--- src/rtl/llc_pwm_gen_pkg.sv ---
// llc_pwm_gen_pkg: shared types, default timing constants and clamp helper for the LLC PWM block
package llc_pwm_gen_pkg;
    localparam int CNT_W = 12;
    typedef logic [CNT_W-1:0] cnt_t;
    localparam cnt_t ONE         = cnt_t'(1);
    localparam cnt_t CNT_MIN_DEF = cnt_t'(416);
    localparam cnt_t CNT_MAX_DEF = cnt_t'(625);
    localparam cnt_t DEAD_DEF    = cnt_t'(25);
    localparam cnt_t SS_STEP     = cnt_t'(1);
    typedef enum logic [2:0] {IDLE, DEAD_A, HIGH_A, DEAD_B, HIGH_B} state_e;
    function automatic cnt_t clamp(input cnt_t x, input cnt_t lo, input cnt_t hi);
        return x < lo ? lo : (x > hi ? hi : x);
    endfunction
endpackage

--- src/rtl/llc_pwm_gen_if.sv ---
// llc_pwm_gen_if: run request / period command in, gate drive and status pulses out
interface llc_pwm_gen_if;
    import llc_pwm_gen_pkg::*;
    logic en;
    cnt_t cnt_period;
    logic pwm_a;
    logic pwm_b;
    logic adc_trig;
    logic period_start;
    logic active;
    modport master (output en, cnt_period, input pwm_a, pwm_b, adc_trig, period_start, active);
    modport slave  (input en, cnt_period, output pwm_a, pwm_b, adc_trig, period_start, active);
endinterface

--- src/rtl/llc_pwm_gen_filter.sv ---
// llc_pwm_gen_filter: two-flop capture of the slow period command; shadow takes the clamped value once stable
module llc_pwm_gen_filter
    import llc_pwm_gen_pkg::*;
#(
    parameter cnt_t CNT_MIN = CNT_MIN_DEF,
    parameter cnt_t CNT_MAX = CNT_MAX_DEF
) (
    input  logic clk,
    input  logic rstp,
    input  cnt_t cnt_i,
    output cnt_t shadow_o
);
    cnt_t s1_q, s2_q, shadow_q;
    always_ff @(posedge clk or posedge rstp) begin
        if (rstp) begin
            s1_q     <= '0;
            s2_q     <= '0;
            shadow_q <= CNT_MIN;
        end else begin
            s1_q <= cnt_i;
            s2_q <= s1_q;
            if (s1_q == s2_q) shadow_q <= clamp(s2_q, CNT_MIN, CNT_MAX);
        end
    end
    assign shadow_o = shadow_q;
endmodule

--- src/rtl/llc_pwm_gen.sv ---
// llc_pwm_gen: complementary 50% LLC half-bridge drive with fixed deadtime and mid-HIGH_A ADC trigger.
// Define SOFT_START_EN to ramp the period up from CNT_MIN after each start.
module llc_pwm_gen
    import llc_pwm_gen_pkg::*;
#(
    parameter cnt_t CNT_MIN = CNT_MIN_DEF,
    parameter cnt_t CNT_MAX = CNT_MAX_DEF,
    parameter cnt_t DEAD    = DEAD_DEF
) (
    input  logic clk,
    input  logic rstp,
    llc_pwm_gen_if.slave bus
);
    state_e state_q, state_d;
    cnt_t   cnt_q, cnt_d, p_q, p_d, half_a_q, half_a_d, half_b_q, half_b_d;
    cnt_t   shadow, len, p_next;
    logic   last, load, adc_d;
    logic   pwm_a_q, pwm_b_q, adc_trig_q, period_start_q, active_q;

    llc_pwm_gen_filter #(.CNT_MIN(CNT_MIN), .CNT_MAX(CNT_MAX)) u_filter (
        .clk      (clk),
        .rstp     (rstp),
        .cnt_i    (bus.cnt_period),
        .shadow_o (shadow)
    );

    always_comb begin
        len  = state_q == HIGH_A ? half_a_q - DEAD : state_q == HIGH_B ? half_b_q - DEAD : DEAD;
        last = cnt_q == len - ONE;
        case (state_q)
            IDLE:    state_d = bus.en ? DEAD_A : IDLE;
            DEAD_A:  state_d = last ? HIGH_A : DEAD_A;
            HIGH_A:  state_d = last ? DEAD_B : HIGH_A;
            DEAD_B:  state_d = last ? HIGH_B : DEAD_B;
            HIGH_B:  state_d = last ? (bus.en ? DEAD_A : IDLE) : HIGH_B;
            default: state_d = IDLE;
        endcase
        load  = state_d == DEAD_A && state_q != DEAD_A;
        cnt_d = state_d != state_q || state_q == IDLE ? '0 : cnt_q + ONE;
`ifdef SOFT_START_EN
        p_next = state_q == IDLE ? CNT_MIN : (p_q + SS_STEP < shadow ? p_q + SS_STEP : shadow);
`else
        p_next = shadow;
`endif
        // the period and its halves only change at a period boundary
        p_d      = load ? p_next : p_q;
        half_a_d = load ? p_next >> 1 : half_a_q;
        half_b_d = load ? p_next - (p_next >> 1) : half_b_q;
        adc_d    = state_d == HIGH_A && cnt_d == (half_a_q - DEAD) >> 1;
    end

    always_ff @(posedge clk or posedge rstp) begin
        if (rstp) begin
            state_q        <= IDLE;
            cnt_q          <= '0;
            p_q            <= CNT_MIN;
            half_a_q       <= CNT_MIN >> 1;
            half_b_q       <= CNT_MIN - (CNT_MIN >> 1);
            pwm_a_q        <= 1'b0;
            pwm_b_q        <= 1'b0;
            adc_trig_q     <= 1'b0;
            period_start_q <= 1'b0;
            active_q       <= 1'b0;
        end else begin
            state_q        <= state_d;
            cnt_q          <= cnt_d;
            p_q            <= p_d;
            half_a_q       <= half_a_d;
            half_b_q       <= half_b_d;
            pwm_a_q        <= state_d == HIGH_A;
            pwm_b_q        <= state_d == HIGH_B;
            adc_trig_q     <= adc_d;
            period_start_q <= load;
            active_q       <= state_d != IDLE;
        end
    end

    assign bus.pwm_a        = pwm_a_q;
    assign bus.pwm_b        = pwm_b_q;
    assign bus.adc_trig     = adc_trig_q;
    assign bus.period_start = period_start_q;
    assign bus.active       = active_q;
endmodule

--- src/flat_wrapper.sv ---
// flat-port wrapper written by rule: the top's interface ports become plain ports
module llc_pwm_gen_flat import llc_pwm_gen_pkg::*;
#(
    parameter cnt_t CNT_MIN = CNT_MIN_DEF,
    parameter cnt_t CNT_MAX = CNT_MAX_DEF,
    parameter cnt_t DEAD    = DEAD_DEF
)
  (clk, rstp, bus_en, bus_cnt_period, bus_pwm_a, bus_pwm_b, bus_adc_trig, bus_period_start, bus_active);
  llc_pwm_gen_if bus_i ();
  input  logic clk;
  input  logic rstp;
  input wire logic [$bits(bus_i.en)-1:0] bus_en;
  input wire logic [$bits(bus_i.cnt_period)-1:0] bus_cnt_period;
  output wire logic [$bits(bus_i.pwm_a)-1:0] bus_pwm_a;
  output wire logic [$bits(bus_i.pwm_b)-1:0] bus_pwm_b;
  output wire logic [$bits(bus_i.adc_trig)-1:0] bus_adc_trig;
  output wire logic [$bits(bus_i.period_start)-1:0] bus_period_start;
  output wire logic [$bits(bus_i.active)-1:0] bus_active;
  assign bus_i.en = bus_en;
  assign bus_i.cnt_period = bus_cnt_period;
  assign bus_pwm_a = bus_i.pwm_a;
  assign bus_pwm_b = bus_i.pwm_b;
  assign bus_adc_trig = bus_i.adc_trig;
  assign bus_period_start = bus_i.period_start;
  assign bus_active = bus_i.active;
  llc_pwm_gen #(.CNT_MIN(CNT_MIN), .CNT_MAX(CNT_MAX), .DEAD(DEAD)) u_core (.clk(clk), .rstp(rstp), .bus(bus_i));
endmodule
--- config.mk ---
export PLATFORM = asap7
export DESIGN_NAME = llc_pwm_gen_flat
export DESIGN_NICKNAME = d
export VERILOG_FILES = /design/src/rtl/llc_pwm_gen_pkg.sv /design/src/rtl/llc_pwm_gen_if.sv /design/src/rtl/llc_pwm_gen_filter.sv /design/src/rtl/llc_pwm_gen.sv /design/src/flat_wrapper.sv
export SDC_FILE = /design/constraint.sdc
export NUM_CORES = 1
export LEC_CHECK = 0
export BUFFER_PORTS_ARGS = -buffer_cell BUFx3_ASAP7_75t_R
export CAP_MARGIN = 5
export CORE_MARGIN = 1
export CORE_UTILIZATION = 50
export CORNER = WC
export CTS_CLUSTER_DIAMETER = 30
export DETAILED_ROUTE_END_ITERATION = 10
export PLACE_DENSITY = 0.69
export REMOVE_ABC_BUFFERS = 1
export SLEW_MARGIN = 20
export SYNTH_ARGS = -nofsm -noshare
export SYNTH_HDL_FRONTEND = slang
export SYNTH_SLANG_ARGS = --single-unit
--- constraint.sdc ---
# times in ps, capacitances in fF
create_clock -name clk -period 924 [get_ports clk]
set_input_delay 277.2 -clock clk [delete_from_list [all_inputs] [get_ports clk]]
set_output_delay 277.2 -clock clk [all_outputs]
set_load 0.5 [all_outputs]
Word-level counts from Yosys, hierarchy flattened
Index checks and enable logic that the tools add are counted.

word-level totals
  logic and storage cells = 47
  output and inout bits = 5
  flip-flop bits (word level) = 79

operators by class
  eq/ne operators = 12
  reductions and logical operators = 5
  multiplexer cells = 11
  magnitude comparators = 2
  $add $sub $neg = 5

operators by type and width
  operator               number
  $mux 12                5
  $eq 12x12->1           2
  $pmux 3 s5             1
  $add 12x1->12 const B  1
  $eq 12x11->1           1
  $gt 12x10->1 const B   1
  $lt 12x9->1 const B    1
  $sub 11x5->12 const B  1
  $sub 12x1->12 const B  1
  $sub 12x11->12         1
  $sub 12x5->12 const B  1
  $eq 3x2->1 const B     3
  $eq 3x1->1 const B     2
  $eq 3x3->1 const B     2
  $mux 3                 2
  $logic_not 3->1        1
  $ne 3x1->1 const B     1
  $ne 3x3->1             1
  $reduce_bool 3->1      1
  $logic_and 1x1->1      2
  $mux 1                 2
  $mux 2                 1
  $logic_or 1x1->1       1

Longest topological paths before layout
Gate-level depths: netlist (run 1).

  word-level depth = 12
  depth in mapped cells = 17

Cells and area by module
A second synthesis (run 1) with hierarchy kept.

unflattened totals
  cell total of the unflattened synthesis = 503
  area, all modules = 75.597 um^2

by module, submodules not included
  module              times used  cells each  area an instance (um^2)  sequential area each (um^2)
  llc_pwm_gen         1           383         53.538                   15.921
  llc_pwm_gen_filter  1           120         22.060                   12.510

Worst setup path before layout (run 1)
OpenSTA, ideal clock, no wires.

  path kind = flip-flop to flip-flop
  start = register u_core.state_q[0]
  end = register u_core.adc_trig_q (netlist: u_core.bus.adc_trig)
  library setup time = 36.8 ps
  data arrival time = 796.5 ps
  buffers on the path = 3
  stages on the path, launching flop included = 16
  setup slack = 90.6 ps
  data required time = 887.2 ps
  clock period less this slack = 833.4 ps
  cells stage by stage = DFFASRHQNx1 > AND2x4 > BUFx12f > AND3x1 > AOI221x1 > AND5x1 > BUFx6f > NOR3x1 > OR4x1 > OR5x1 > OR3x2 > BUFx3 > AND2x2 > AOI21x1 > OA221x2 > AND5x1

on the way
  longest elaborated chain between the ends = 12
  elaborated cells on any way between the ends = 20

ends and longest elaborated chain
  item                            line                                  text
  from (decl)                     llc_pwm_gen.sv:14                     state_e state_q, state_d;
  from (signal assigned)          llc_pwm_gen.sv:65                     state_q <= state_d;
  $eq 3x3->1                      llc_pwm_gen.sv:28, llc_pwm_gen.sv:30
  $mux 12 (2 in a row)            llc_pwm_gen.sv:28                     len = state_q == HIGH_A ? half_a_q - DEAD : state_q == HIGH_B ? half_b_q - DEAD : DEAD;
  $sub 12x1->12                   llc_pwm_gen.sv:29                     last = cnt_q == len - ONE;
  $eq 12x12->1                    llc_pwm_gen.sv:29
  $mux 3 (tied with other cells)  llc_pwm_gen.sv:35                     HIGH_B: state_d = last ? (bus.en ? DEAD_A : IDLE) : HIGH_B;
  $pmux 3 s5                      llc_pwm_gen.sv:30                     case (state_q)
  $ne 3x3->1                      llc_pwm_gen.sv:39                     cnt_d = state_d != state_q || state_q == IDLE ? '0 : cnt_q + ONE;
  $logic_or 1x1->1                llc_pwm_gen.sv:39
  $mux 12                         llc_pwm_gen.sv:39
  $eq 12x11->1                    llc_pwm_gen.sv:49                     adc_d = state_d == HIGH_A && cnt_d == (half_a_q - DEAD) >> 1;
  $logic_and 1x1->1 *             llc_pwm_gen.sv:49
  via u_core.adc_d                llc_pwm_gen.sv:17                     logic last, load, adc_d;
  to (signal assigned)            llc_pwm_gen.sv:61                     adc_trig_q <= 1'b0;
  to (signal assigned)            llc_pwm_gen.sv:72                     adc_trig_q <= adc_d;
  to (decl)                       llc_pwm_gen.sv:18                     logic pwm_a_q, pwm_b_q, adc_trig_q, period_start_q, active_q;

Mark *: on every way through the listed nets, which the timed path passes. The rest lies on a longest branch.
A chain may end at the register's enable or synchronous reset.

Worst setup path after layout (run 1)
  start = register u_core.state_q[1]
  end = register u_core.half_b_q[3]

on the way
  longest elaborated chain between the ends = 9
  elaborated cells on any way between the ends = 17

ends and longest elaborated chain
  item                            line                                  text
  $eq 3x3->1                      llc_pwm_gen.sv:28, llc_pwm_gen.sv:30
  $mux 12 (2 in a row)            llc_pwm_gen.sv:28
  $sub 12x1->12                   llc_pwm_gen.sv:29
  $eq 12x12->1                    llc_pwm_gen.sv:29
  $mux 3 (tied with other cells)  llc_pwm_gen.sv:35
  $pmux 3 s5                      llc_pwm_gen.sv:30
  $eq 3x1->1                      llc_pwm_gen.sv:38                     load = state_d == DEAD_A && state_q != DEAD_A;
  $logic_and 1x1->1 *             llc_pwm_gen.sv:38
  to (signal assigned)            llc_pwm_gen.sv:58                     half_b_q <= CNT_MIN - (CNT_MIN >> 1);
  to (signal assigned)            llc_pwm_gen.sv:69                     half_b_q <= half_b_d;
  to (decl)                       llc_pwm_gen.sv:15                     cnt_t cnt_q, cnt_d, p_q, p_d, half_a_q, half_a_d, half_b_q, half_b_d;

Every way passes the cells marked *; elsewhere a longest branch is shown, timed or not.

==> impl_results.md, run 1 <==
- Outcome: completed
- Post-DRT Antenna Nets: 0
- DRC viols: 0
- Rows: 42
- Worst vdd ir: 0.00112 V
- H-tree depth: 3
- Crit path max-delay cell type: DFFASRHQNx1
- Slowest cell delay on critical path: 126 ps
- Flop-to-flop setup slack: 26 ps
- M2 wire length: 369 µm
- GPL Wtd Cong: 0.536
- Required time of the critical path: 989 ps
- Post-DP Area: between 70 and 80 µm²
- Wire length on M4: 61 µm
- Placed Cells: 590
- Vias/cell: 6.56
- Synth Register Bits: 71
- Layout Skew: 6.09 ps
- Chip width: 13.4 µm
- Gr usage total: 0.0753
- Layout fillers: approximately 650
- M3 routed WL: 598 µm
- WHS Path Cells: 1
- Leak: 782 nW
- Power Dens Cells: 3620 nW/µm²
- Starting Density: 0.506
- Pins Over Slew Limit: 0
- Max FO, Critical Path: 25
- Avg Inst Size Synth: ~0.16 µm²
- Layout cell share with drive strength beyond 1: 0.335
- Hold-fix buffers at CTS: 0
- Worst hold slack: 73.3 ps
- Iter 0 DRT Violations: 37
- Sequential cell area: 26.9 µm²
- Final instance area: between 70 and 80 µm²
- MaxCap Viol Count: 0
- Synthesized instance count: 421
- Worst min path class: reg2reg
- CTS-repair resized insts: 0
- Port bufs: 19
- WL per Instance: about 1.7 µm
- DR vias: roughly 4000
- Clock Latency Late Sink: 93 ps
- RSZ-0062 raised after global routing: no
- CP startpoint kind: flop
- Clock-pin slew on the worst setup and hold paths: roughly 36 ps
- Worst EP arrival: 964 ps
- Ports: 20
- Die Ht: 13.4 µm
- Final Non-Filler Cells: 609
- # diodes: 0
- Synth Cell Area: 65.4 µm²
- Root Buffer: BUFx4
- CP bufs+invs: 2
- Slew margin rel.: 0.486
- Reg2reg path depth: 13
- Crit path time final: 898 ps
- Critical path depth in cells: 13
- DRT Pass-1 Iters: 4
- Core Area: roughly 130 µm²
- Final setup fails: 0
- Async set or reset register ratio after synthesis: 1.00
- GRT overflow: 0
- Ys flop type: DFFASRHQNx1
- Netlist cell types: 46
- Least-Margin Pin Slew: roughly 160 ps
- Clk sinks: 71
- Final net count: 535
- Final setup TNS: 0 ps
- Post-synthesis sequential area ratio: 0.412
- CTS tree: built
- Multi-input gate area: 34.0 µm²
- Layout area overhead: 12.8%
- Tcrit/Tclk final: 0.972
- Crit-path cells: INVx2 > AND3x1 > AO32x1 > AND5x1 > NOR3x1 > OR4x1 > OR5x1 > OR3x2 > AND2x4 > OR3x2 > INVx4 > AND3x1 > AO21x1
- Crit path max-delay family: simple AND/OR/NAND/NOR gates
- Yosys Warn Count: 1
- Post-DP HPWL: 833 µm
- Longest Clk Path Bufs: 2
- Final wirelength: 1050 µm
- Setup CP Type: reg2reg
- Vias in the first global route: 3771
- Die ar.: 180 µm²
- Final hold vios: 0
- CTS Buf Count: 9
- Max Freq: 1110 MHz
- Largest net degree at the start of global routing: 52
- First-pass GRT wire length: 1740 µm
- Crit path capture type: flop
## path summary, 6_finish.rpt
check	start	endpoint
worst max-delay path	u_core.state_q[1]	u_core.half_b_q[3]
worst min-delay path	u_core.u_filter.s1_q[4]	u_core.u_filter.s2_q[4]
worst max register to register	u_core.state_q[1]	u_core.half_b_q[3]
worst min register to register	u_core.u_filter.s1_q[4]	u_core.u_filter.s2_q[4]
max in group asynchronous	rstp	u_core.u_filter.s2_q[3]
min in group asynchronous	rstp	u_core.u_filter.s1_q[9]
## where the power goes
part / switching [W] / total, W / leakage (nW) / internal (W)
Clock: 0.0000258 / 0.0000511 / 31.6 / 0.0000253
Sequential: 0.0000177 / 0.0000886 / 157 / 0.0000707
Combinational: 0.0000556 / 0.000127 / 594 / 0.0000709
Total: 0.0000991 / 0.000267 / 782 / 0.000167
## routing by layer
metal,vias up,global-route usage,share of wire
M2,2278,0.149,0.35
M5,0,0.0227,0.016
M1,1589,-,-
M4,17,0.0195,0.058
M7,-,0,0
M6,0,0,0
M3,114,0.173,0.57
## final cells by class
type | count | share of cell area
clock inverter | 3 | 0.00396
inverter | 42 | 0.0263
timing repair buffer | 38 | 0.0471
tap | 84 | 0.0332
tie | 71 | 0.0421
sequential | 71 | 0.365
multi-input combinational | 287 | 0.461
clock buffer | 13 | 0.0210
## sequential cells by signal, indices dropped and copies added (netlist names), 2 cells and up
name / count
u_core.u_filter.s2_q: 12
u_core.half_b_q: 11
u_core.half_a_q: 8
u_core.u_filter.shadow_o: 9
u_core.cnt_q: 12
u_core.u_filter.s1_q: 12
u_core.state_q: 2
## cell families (layout without fill, tap and decap cells)
family                    count (synthesis)  after routing  synth area share
xor gates and xnor gates                 55             55             0.135
other                                     1             71          0.000669
and+or+nand+nor                         135            135             0.203
DFF                                      71             71             0.412
buffers and inverters                    62             96            0.0676
AOI/OAI and AO/OA                        97             97             0.182
## repair_timing
| action | CTS | global route |
|---|---|---|
| setup buffers | 0 | 1 |
| endpoints found under the hold margin | 0 | 0 |
| setup endpoints to repair | 0 | 1 |
## synthesized netlist by cell type (all sizes together), types with 2 or more instances
cell       number  share of area
OAI22           3         0.0067
BUF            20          0.038
AOI221          2         0.0062
AOI22           5          0.011
AND5            7          0.012
OA211           4         0.0071
AO32            5         0.0091
OR2             9          0.012
OR5             4         0.0071
NOR3            5          0.012
NOR2           13          0.017
AO221           3         0.0067
AND3           22          0.030
XNOR2          44           0.11
OR3            16          0.022
DFFASRHQN      71           0.41
NAND2          12          0.016
AOI21          14          0.025
AO31            4          0.014
OR4             6         0.0094
OAI21          10          0.018
AO22            2         0.0040
INV            42          0.029
AOI211          3         0.0080
NAND3           4         0.0098
XOR2           11          0.027
AND2           26          0.037
AND4           11          0.017
AO21           27          0.036
OA21           11          0.017
## layout by cell type, fill, tap and decap left out, drive strengths merged, types with 3 or more instances in the layout
cell type	instances
AND2	26
AND3	22
AND4	11
AND5	7
AO21	27
AO221	3
AO31	4
AO32	5
AOI21	14
AOI211	3
AOI22	5
BUF	51
DFFASRHQN	71
INV	45
NAND2	12
NAND3	4
NOR2	13
NOR3	5
OA21	11
OA211	4
OAI21	10
OAI22	3
OR2	9
OR3	16
OR4	6
OR5	4
TIEHI	71
XNOR2	44
XOR2	11
## through the flow
step | setup WS, ps | total power, W | util
after global placement | 38.9 | 0.000214 | 0.552
final | 25.6 | 0.000267 | 0.571
after global routing | 0.954 | 0.000277 | 0.571
after detailed placement | 33.5 | 0.000216 | 0.552
after CTS | 27.1 | 0.000267 | 0.566
after floorplan | -70.7 | 0.000197 | -
Power figures use the tool's default switching activity.
==> inputs of run 2 (changes only) <==
--- a/config.mk
+++ b/config.mk
@@ -5,6 +5,7 @@
 export SDC_FILE = /design/constraint.sdc
 export NUM_CORES = 1
 export LEC_CHECK = 0
+export ABC_AREA = 1
 export BUFFER_PORTS_ARGS = -buffer_cell BUFx3_ASAP7_75t_R
 export CAP_MARGIN = 5
 export CORE_MARGIN = 1
==> run 2 against run 1 <==
Compared with the run above: sequential cell count is the same; highest routed layer unchanged; largest cell class unchanged; largest power group is now sequential cells; sequential power decreased by 42%; global-route usage increased by 0.14 points; via count rose by 17%.
==> impl_results.md, run 2 <==
- Outcome: completed
- DR vias: 4690 (+17%)
- H-tree depth: 3 (unchanged)
- Final instance area: 89.0 µm² (+21%)
- Flop pwr share: 0.470 (+0.138)
- Gr usage total: 0.0768 (+0.00145)
- Clock power share: 0.449 (+0.257)
- Vias/cell: 5.97 (-9.1%)
- Die Ht: 14.4 µm (+7.5%)
- CTS tree: built
- RR Startpoint: u_core.half_a_q[1]
- Ports: 20 (unchanged)
- Core Area: 150 µm² (+16%)
- Pint: 0.0000740 W (-56%)
- First-pass GRT wire length: 2060 µm (+19%)
- Total Power: 0.000110 W (-59%)
- Async set or reset register ratio after synthesis: 1.00 (unchanged)
- Starting Density: 0.515 (+0.00920)
- Final setup fails: 0 (unchanged)
- Gate power share: 0.080 (-0.396)
- Longest Clk Path Bufs: 2 (unchanged)
- Rows: 45 (+7.1%)
- Required time of the critical path: 992 ps (+2 ps)
- MaxCap Viol Count: 0 (unchanged)
- Top cells by area, synth: DFFASRHQNx1, NOR2x1, XOR2x2
- Pins Over Slew Limit: 0 (unchanged)
- Synth Cell Area: 77.4 µm² (+18%)
- Commonest non-fill, non-tap cell in the layout: INVx1
- Final hold vios: 0 (unchanged)
- Final net count: 706 (+32%)
- Avg Inst Size Synth: 0.137 µm² (-12%)
- Hold-fix buffers at CTS: 0 (unchanged)
- Slew margin rel.: 0.523 (+0.0368)
- DRT Pass-1 Iters: 3 (-1)
- Fin util: 0.593 (+0.0220)
- Clock-pin slew on the worst setup and hold paths: 39 ps (+4 ps)
- Crit path capture type: flop
- Post-synthesis sequential area ratio: 0.348 (-0.0640)
- CP Launch Point: u_core.half_a_q[1]
- Port bufs: 19 (unchanged)
- Max FO, Critical Path: 6 (-76%)
- Iter 0 DRT Violations: 51 (+38%)
- Post-DRT Antenna Nets: 0 (unchanged)
- Placed Cells: 746 (+26%)
- Worst min path class: reg2reg
- RSZ-0062 raised after global routing: no
- Leak: 1040 nW (+32%)
- Post-DP HPWL: 1040 µm (+24%)
- Most frequent cells in the layout: INVx1, DFFASRHQNx1, TIEHIx1
- Cell with the most instances after synthesis: INVx1
- WHS Path Cells: 1 (unchanged)
- Largest registers: u_core.cnt_q (12), u_core.u_filter.s1_q (12), u_core.u_filter.s2_q (12)
- Layout cell share with drive strength beyond 1: 0.246 (-0.0895)
- Vias in the first global route: 4520 (+20%)
- WL per Instance: 1.59 µm (-7.6%)
- Top-area cell type share of the netlist area: 0.348 (-0.0640)
- Root Buffer: BUFx4
- Final Non-Filler Cells: 786 (+29%)
- GRT overflow: 0 (unchanged)
- Flop-to-flop setup slack: 36 ps (+10 ps)
- Crit path time final: 888 ps (-9.95 ps)
- Cell taking the most area after synthesis: DFFASRHQNx1
- Setup CP Type: reg2reg
- Synthesized instance count: 566 (+34%)
- Max Freq: 1130 MHz (+1.1%)
- CTS Buf Count: 9 (unchanged)
- Synth cell count leaders: INVx1, DFFASRHQNx1, NOR2x1, NAND2x1, OAI21x1
- Layout area overhead: 15.0%
- Tcrit/Tclk final: 0.961 (-0.0108)
- Layout Skew: 7.87 ps (+1.78 ps)
- Clk sinks: 71 (unchanged)
- Final wirelength: 1250 µm (+19%)
- Least-Margin Pin Slew: 153 ps (-11.8 ps)
- Reg2reg path depth: 26 (+13)
- Largest net degree at the start of global routing: 51 (-1.9%)
- Chip width: 14.4 µm (+7.5%)
- Post-DP Area: 84.0 µm² (+18%)
- Die ar.: 209 µm² (+16%)
- Critical R2R Capture: u_core.bus.adc_trig
- DRC viols: 0 (unchanged)
- Switch Pwr: 0.0000348 W (-65%)
- Netlist cell types: 38 (-17%)
- Yosys Warn Count: 1 (unchanged)
- # diodes: 0 (unchanged)
- Worst setup endpoint: u_core.bus.adc_trig
- Worst vdd ir: 0.000737 V (-34%)
- Ys flop type: DFFASRHQNx1
- CP startpoint kind: flop
- GPL Wtd Cong: 0.574 (+7.0%)
- Synth Register Bits: 71 (unchanged)
- Clock Latency Late Sink: 95 ps (+2 ps)
- Net Sw Frac: 0.317 (-0.0549)
- Worst EP arrival: 956 ps (-8 ps)
- Power Dens Cells: 1230 nW/µm² (-66%)
-- run 2: power groups by stage --
stage	sequential, W	combinational, W	clock (W)
floorplan	0.0000532	0.00000641	0
global placement	0.0000532	0.00000809	0
detailed placement	0.0000533	0.00000817	0
CTS	0.0000517	0.00000819	0.0000502
global route	0.0000518	0.00000936	0.0000525
finish	0.0000517	0.00000884	0.0000494
-- run 2: final cells by class --
type	instances	area, µm²
clock buffer	10	1.09
clock inverter	6	0.860
fill	783	61.2
inverter	105	4.90
multi-input combinational	370	43.6
sequential	71	26.9
tap	90	2.62
tie	71	3.11
timing repair buffer	63	5.92
-- run 2: logic make-up (layout without fill, tap and decap cells) --
| group | Yosys count | in the layout | share of synthesized area |
|---|---|---|---|
| AOI/OAI and AO/OA | 115 | 115 | 0.169 |
| xor gates and xnor gates | 37 | 37 | 0.0769 |
| buffers and inverters | 124 | 184 | 0.0919 |
| DFF | 71 | 71 | 0.348 |
| other | 1 | 71 | 0.000565 |
| and+or+nand+nor | 218 | 218 | 0.314 |
-- run 2: worst max-delay path: stages (launching register included) --
cell,delay (ps)
DFFASRHQNx1,128
BUFx6f,47
AOI21x1,17
INVx1,20
AOI21x1,28
NOR2x2,29
INVx2,23
NOR2x2,27
NAND3x2,44
BUFx2,41
NAND3x1,17
NAND2x1,21
NOR2x1,22
NAND2x1,21
NOR2x1,30
NAND2x2,36
NOR2x1,29
NAND2x2,31
AOI21x1,27
NAND3x1,36
AOI21x1,35
BUFx2,40
AOI21x1,22
OAI21x1,22
NOR2x1,25
NAND3x1,19
NOR2x1,19
-- run 2: worst min path at each step --
stage	start	end	slack (ps)
2_1_floorplan	u_core.u_filter.s1_q[10]	u_core.u_filter.s2_q[10]	77
4_1_cts	u_core.u_filter.s1_q[8]	u_core.u_filter.s2_q[8]	79
3_3_place_gp	u_core.u_filter.s1_q[7]	u_core.u_filter.s2_q[7]	79
3_5_place_dp	u_core.u_filter.s1_q[8]	u_core.u_filter.s2_q[8]	80
6_report	u_core.u_filter.s1_q[8]	u_core.u_filter.s2_q[8]	79
5_1_grt	u_core.u_filter.s1_q[8]	u_core.u_filter.s2_q[8]	81
-- run 2: timing repair --
action                     in CTS  in global routing
hold endpoints to repair        0                  0
resized for setup               3                 18
gates cloned                    0                  0
setup endpoints to repair       4                  8
pin swaps                       0                 16
setup buffers                   2                 20
-- run 2: per-stage QoR --
step / setup slack, ps / hold WS (ps) / setup TNS [ps]
3_5_place_dp: -22.8 / 79.9 / -63.0
3_3_place_gp: -14.1 / 78.7 / -23.8
4_1_cts: 0.816 / 79.5 / 0
6_report: 35.6 / 78.8 / 0
2_1_floorplan: -57.3 / 77.2 / -164
5_1_grt: 0.482 / 80.8 / 0
-- run 2: metal layers --
layer	GRT usage	routed length [µm]	vias to the layer above	part of all wire
M7	0	0	-	0
M6	0	0	0	0
M5	0.0163	18	0	0.014
M4	0.0207	60	17	0.048
M3	0.178	711	123	0.57
M2	0.154	456	2593	0.37
M1	-	-	1957	-
==> inputs of run 3 (changes only) <==
--- a/config.mk
+++ b/config.mk
@@ -9,11 +9,10 @@
 export BUFFER_PORTS_ARGS = -buffer_cell BUFx3_ASAP7_75t_R
 export CAP_MARGIN = 5
 export CORE_MARGIN = 1
-export CORE_UTILIZATION = 50
+export CORE_UTILIZATION = 42
 export CORNER = WC
 export CTS_CLUSTER_DIAMETER = 30
 export DETAILED_ROUTE_END_ITERATION = 10
-export PLACE_DENSITY = 0.69
 export REMOVE_ABC_BUFFERS = 1
 export SLEW_MARGIN = 20
 export SYNTH_ARGS = -nofsm -noshare
==> run 3 against run 2 <==
Compared with the run above: clock-buffer cell count did not move; critical path type unchanged; sequential cell count did not move; critical endpoint is now u_core.half_b_q[0]; largest cell class unchanged; first-iteration DRC count is 39% higher.
==> impl_results.md, run 3 (synthesis gave the netlist of run 2 again) <==
- Final hold vios: 0 (unchanged)
- Chip width: 15.6 µm (+7.8%)
- Layout Skew: 6.48 ps (-1.39 ps)
- Starting Density: 0.433 (-0.0818)
- Crit path time final: 892 ps (+3.27 ps)
- Ports: 20 (unchanged)
- Required time of the critical path: 988 ps (-3 ps)
- Vias/cell: 6.01 (+0.72%)
- Slew margin rel.: 0.291 (-0.232)
- CP startpoint kind: flop
- Max Freq: 1120 MHz (-0.37%)
- GPL Wtd Cong: 0.557 (-2.8%)
- Clk sinks: 71 (unchanged)
- Largest net degree at the start of global routing: 48 (-5.9%)
- Leak: 1020 nW (-1.6%)
- Final setup fails: 0 (unchanged)
- DRT Pass-1 Iters: 3 (unchanged)
- M3 routed WL: 774 µm (+8.9%)
- Least-Margin Pin Slew: 227 ps (+74.2 ps)
- Rows: 49 (+8.9%)
- Worst min path class: reg2reg
- Commonest non-fill, non-tap cell in the layout: INVx1
- Reg2reg path depth: 19 (-27%)
- Layout area overhead: 13.9%
- Final setup TNS: 0 ps (unchanged)
- Largest registers: u_core.cnt_q (12), u_core.u_filter.s1_q (12), u_core.u_filter.s2_q (12)
- Crit path capture type: flop
- Iter 0 DRT Violations: 71 (+39%)
- RSZ-0062 raised after global routing: yes
- Clock Latency Late Sink: 94 ps (about the same)
- Crit-path cells: NAND3x2 > AOI21x1 > BUFx3 > OAI21x1 > NAND2x2 > INVx3 > NAND2x2 > NOR2x2 > INVx3 > OR4x1 > XOR2x2 > NOR3x2 > AO21x2 > AO21x1 > NOR2x2 > AND2x4 > INVx4 > OR3x1 > OAI21x1
- Root Buffer: BUFx4
- Power Dens Cells: 1190 nW/µm² (-3.6%)
- Port bufs: 19 (unchanged)
- # diodes: 0 (unchanged)
- DR vias: 4754 (+1.4%)
- Tcrit/Tclk final: 0.965 (+0.00354)
- Max FO, Critical Path: 15 (+9)
- WHS Path Cells: 1 (unchanged)
- Die Ht: 15.6 µm (+7.8%)
- Gr usage total: 0.0709 (-0.00587)
- Longest Clk Path Bufs: 2 (unchanged)
- Wire length on M4: 57 µm (-5.0%)
- Total Power: 0.000105 W (-4.5%)
- Layout cell share with drive strength beyond 1: 0.245 (-0.000379)
- Setup CP Type: reg2reg
- First-pass GRT wire length: 2190 µm (+6.1%)
- MaxCap Viol Count: 0 (unchanged)
- Highest Signal Layer: M5
- Die ar.: 243 µm² (+16%)
- CTS tree: built
- GRT overflow: 0 (unchanged)
- Most frequent cells in the layout: INVx1, DFFASRHQNx1, TIEHIx1
- Vias in the first global route: 4600 (+1.8%)
- WL per Instance: 1.68 µm (+5.6%)
- DRC viols: 0 (unchanged)
- Clock-pin slew on the worst setup and hold paths: 37 ps (-2 ps)
- CTS Buf Count: 9 (unchanged)
- Pins Over Slew Limit: 0 (unchanged)
- Final wirelength: 1330 µm (+6.3%)
- Worst EP arrival: 956 ps (about the same)
- Post-DRT Antenna Nets: 0 (unchanged)
- Final net count: 703 (-0.42%)
- Crit path max-delay cell type: DFFASRHQNx1
- Outcome: completed
- Worst vdd ir: 0.000476 V (-35%)
- H-tree depth: 3 (unchanged)
- Slowest cell delay on critical path: 123 ps (-5 ps)
- M2 wire length: 472 µm (+3.5%)
- Core Area: 179 µm² (+19%)
- Post-DP HPWL: 1130 µm (+9.1%)
run 3: changes by cell type in the layout (fill, tap and decap cells not counted), moves of 2 or more:
| cell | before | now |
|---|---|---|
| BUFx12f | 2 | 0 |
| BUFx3 | 23 | 27 |
| BUFx5 | 3 | 1 |
| INVx4 | 1 | 3 |
| INVx6 | 4 | 2 |
run 3: where the power goes:
part | leakage (nW) | internal (W) | total (W) | switching (W)
sequential | 163 | 0.0000503 | 0.0000517 | 0.00000125
combinational | 831 | 0.00000315 | 0.00000824 | 0.00000426
clock | 25.0 | 0.0000174 | 0.0000449 | 0.0000275
run 3: metal layers:
layer  GRT usage  vias to the layer above
M7             0                        -
M6             0                        0
M5        0.0160                        0
M4        0.0188                       20
M3         0.165                      114
M2         0.141                     2671
M1             -                     1949
run 3: layout make-up:
class                           count  area (µm²)
Tie cell                           71        3.11
Tap cell                           98        2.86
Clock inverter                      6       0.554
Fill cell                         949        90.4
Inverter                          105        4.87
Clock buffer                       10       0.991
Sequential cell                    71        26.9
Timing Repair Buffer               60        5.25
Multi-Input combinational cell    370        43.7
run 3: worst paths after layout:
kind	startpoint	slack (ps)	endpoint
worst min-delay path	u_core.u_filter.s1_q[5]	77	u_core.u_filter.s2_q[5]
max in group asynchronous	rstp	508	u_core.u_filter.s2_q[2]
min in group asynchronous	rstp	227	u_core.bus.period_start
worst max register to register	u_core.half_a_q[2]	32	u_core.half_b_q[0]
worst max-delay path	u_core.half_a_q[2]	32	u_core.half_b_q[0]
worst min register to register	u_core.u_filter.s1_q[5]	77	u_core.u_filter.s2_q[5]
run 3: metrics by stage:
stage | setup WS [ps] | utilization | area, µm² | std cells | hold WS, ps
floorplan | -57.3 | - | 78.2 | 617 | 77.2
global placement | 11.1 | 0.475 | 84.9 | 761 | 79.0
detailed placement | -2.19 | 0.475 | 84.9 | 761 | 78.6
CTS | 5.83 | 0.486 | 86.9 | 781 | 77.9
global route | -1.32 | 0.494 | 88.2 | 791 | 79.1
finish | 32.3 | 0.494 | 88.2 | 791 | 77.2
run 3: worst max-delay path: cells and delay by family (launching register included):
family / cells / cell delay, ps
simple gates: 9 / 337
compound gates: 5 / 203
flops: 1 / 123
buf+inv: 4 / 123
xor+xnor: 1 / 69
run 3: repair_timing:
item,CTS,global route
hold buffers,0,0
endpoints found under the setup margin,1,7
setup buffers,4,10
pin swaps,1,8
resized for setup,1,11
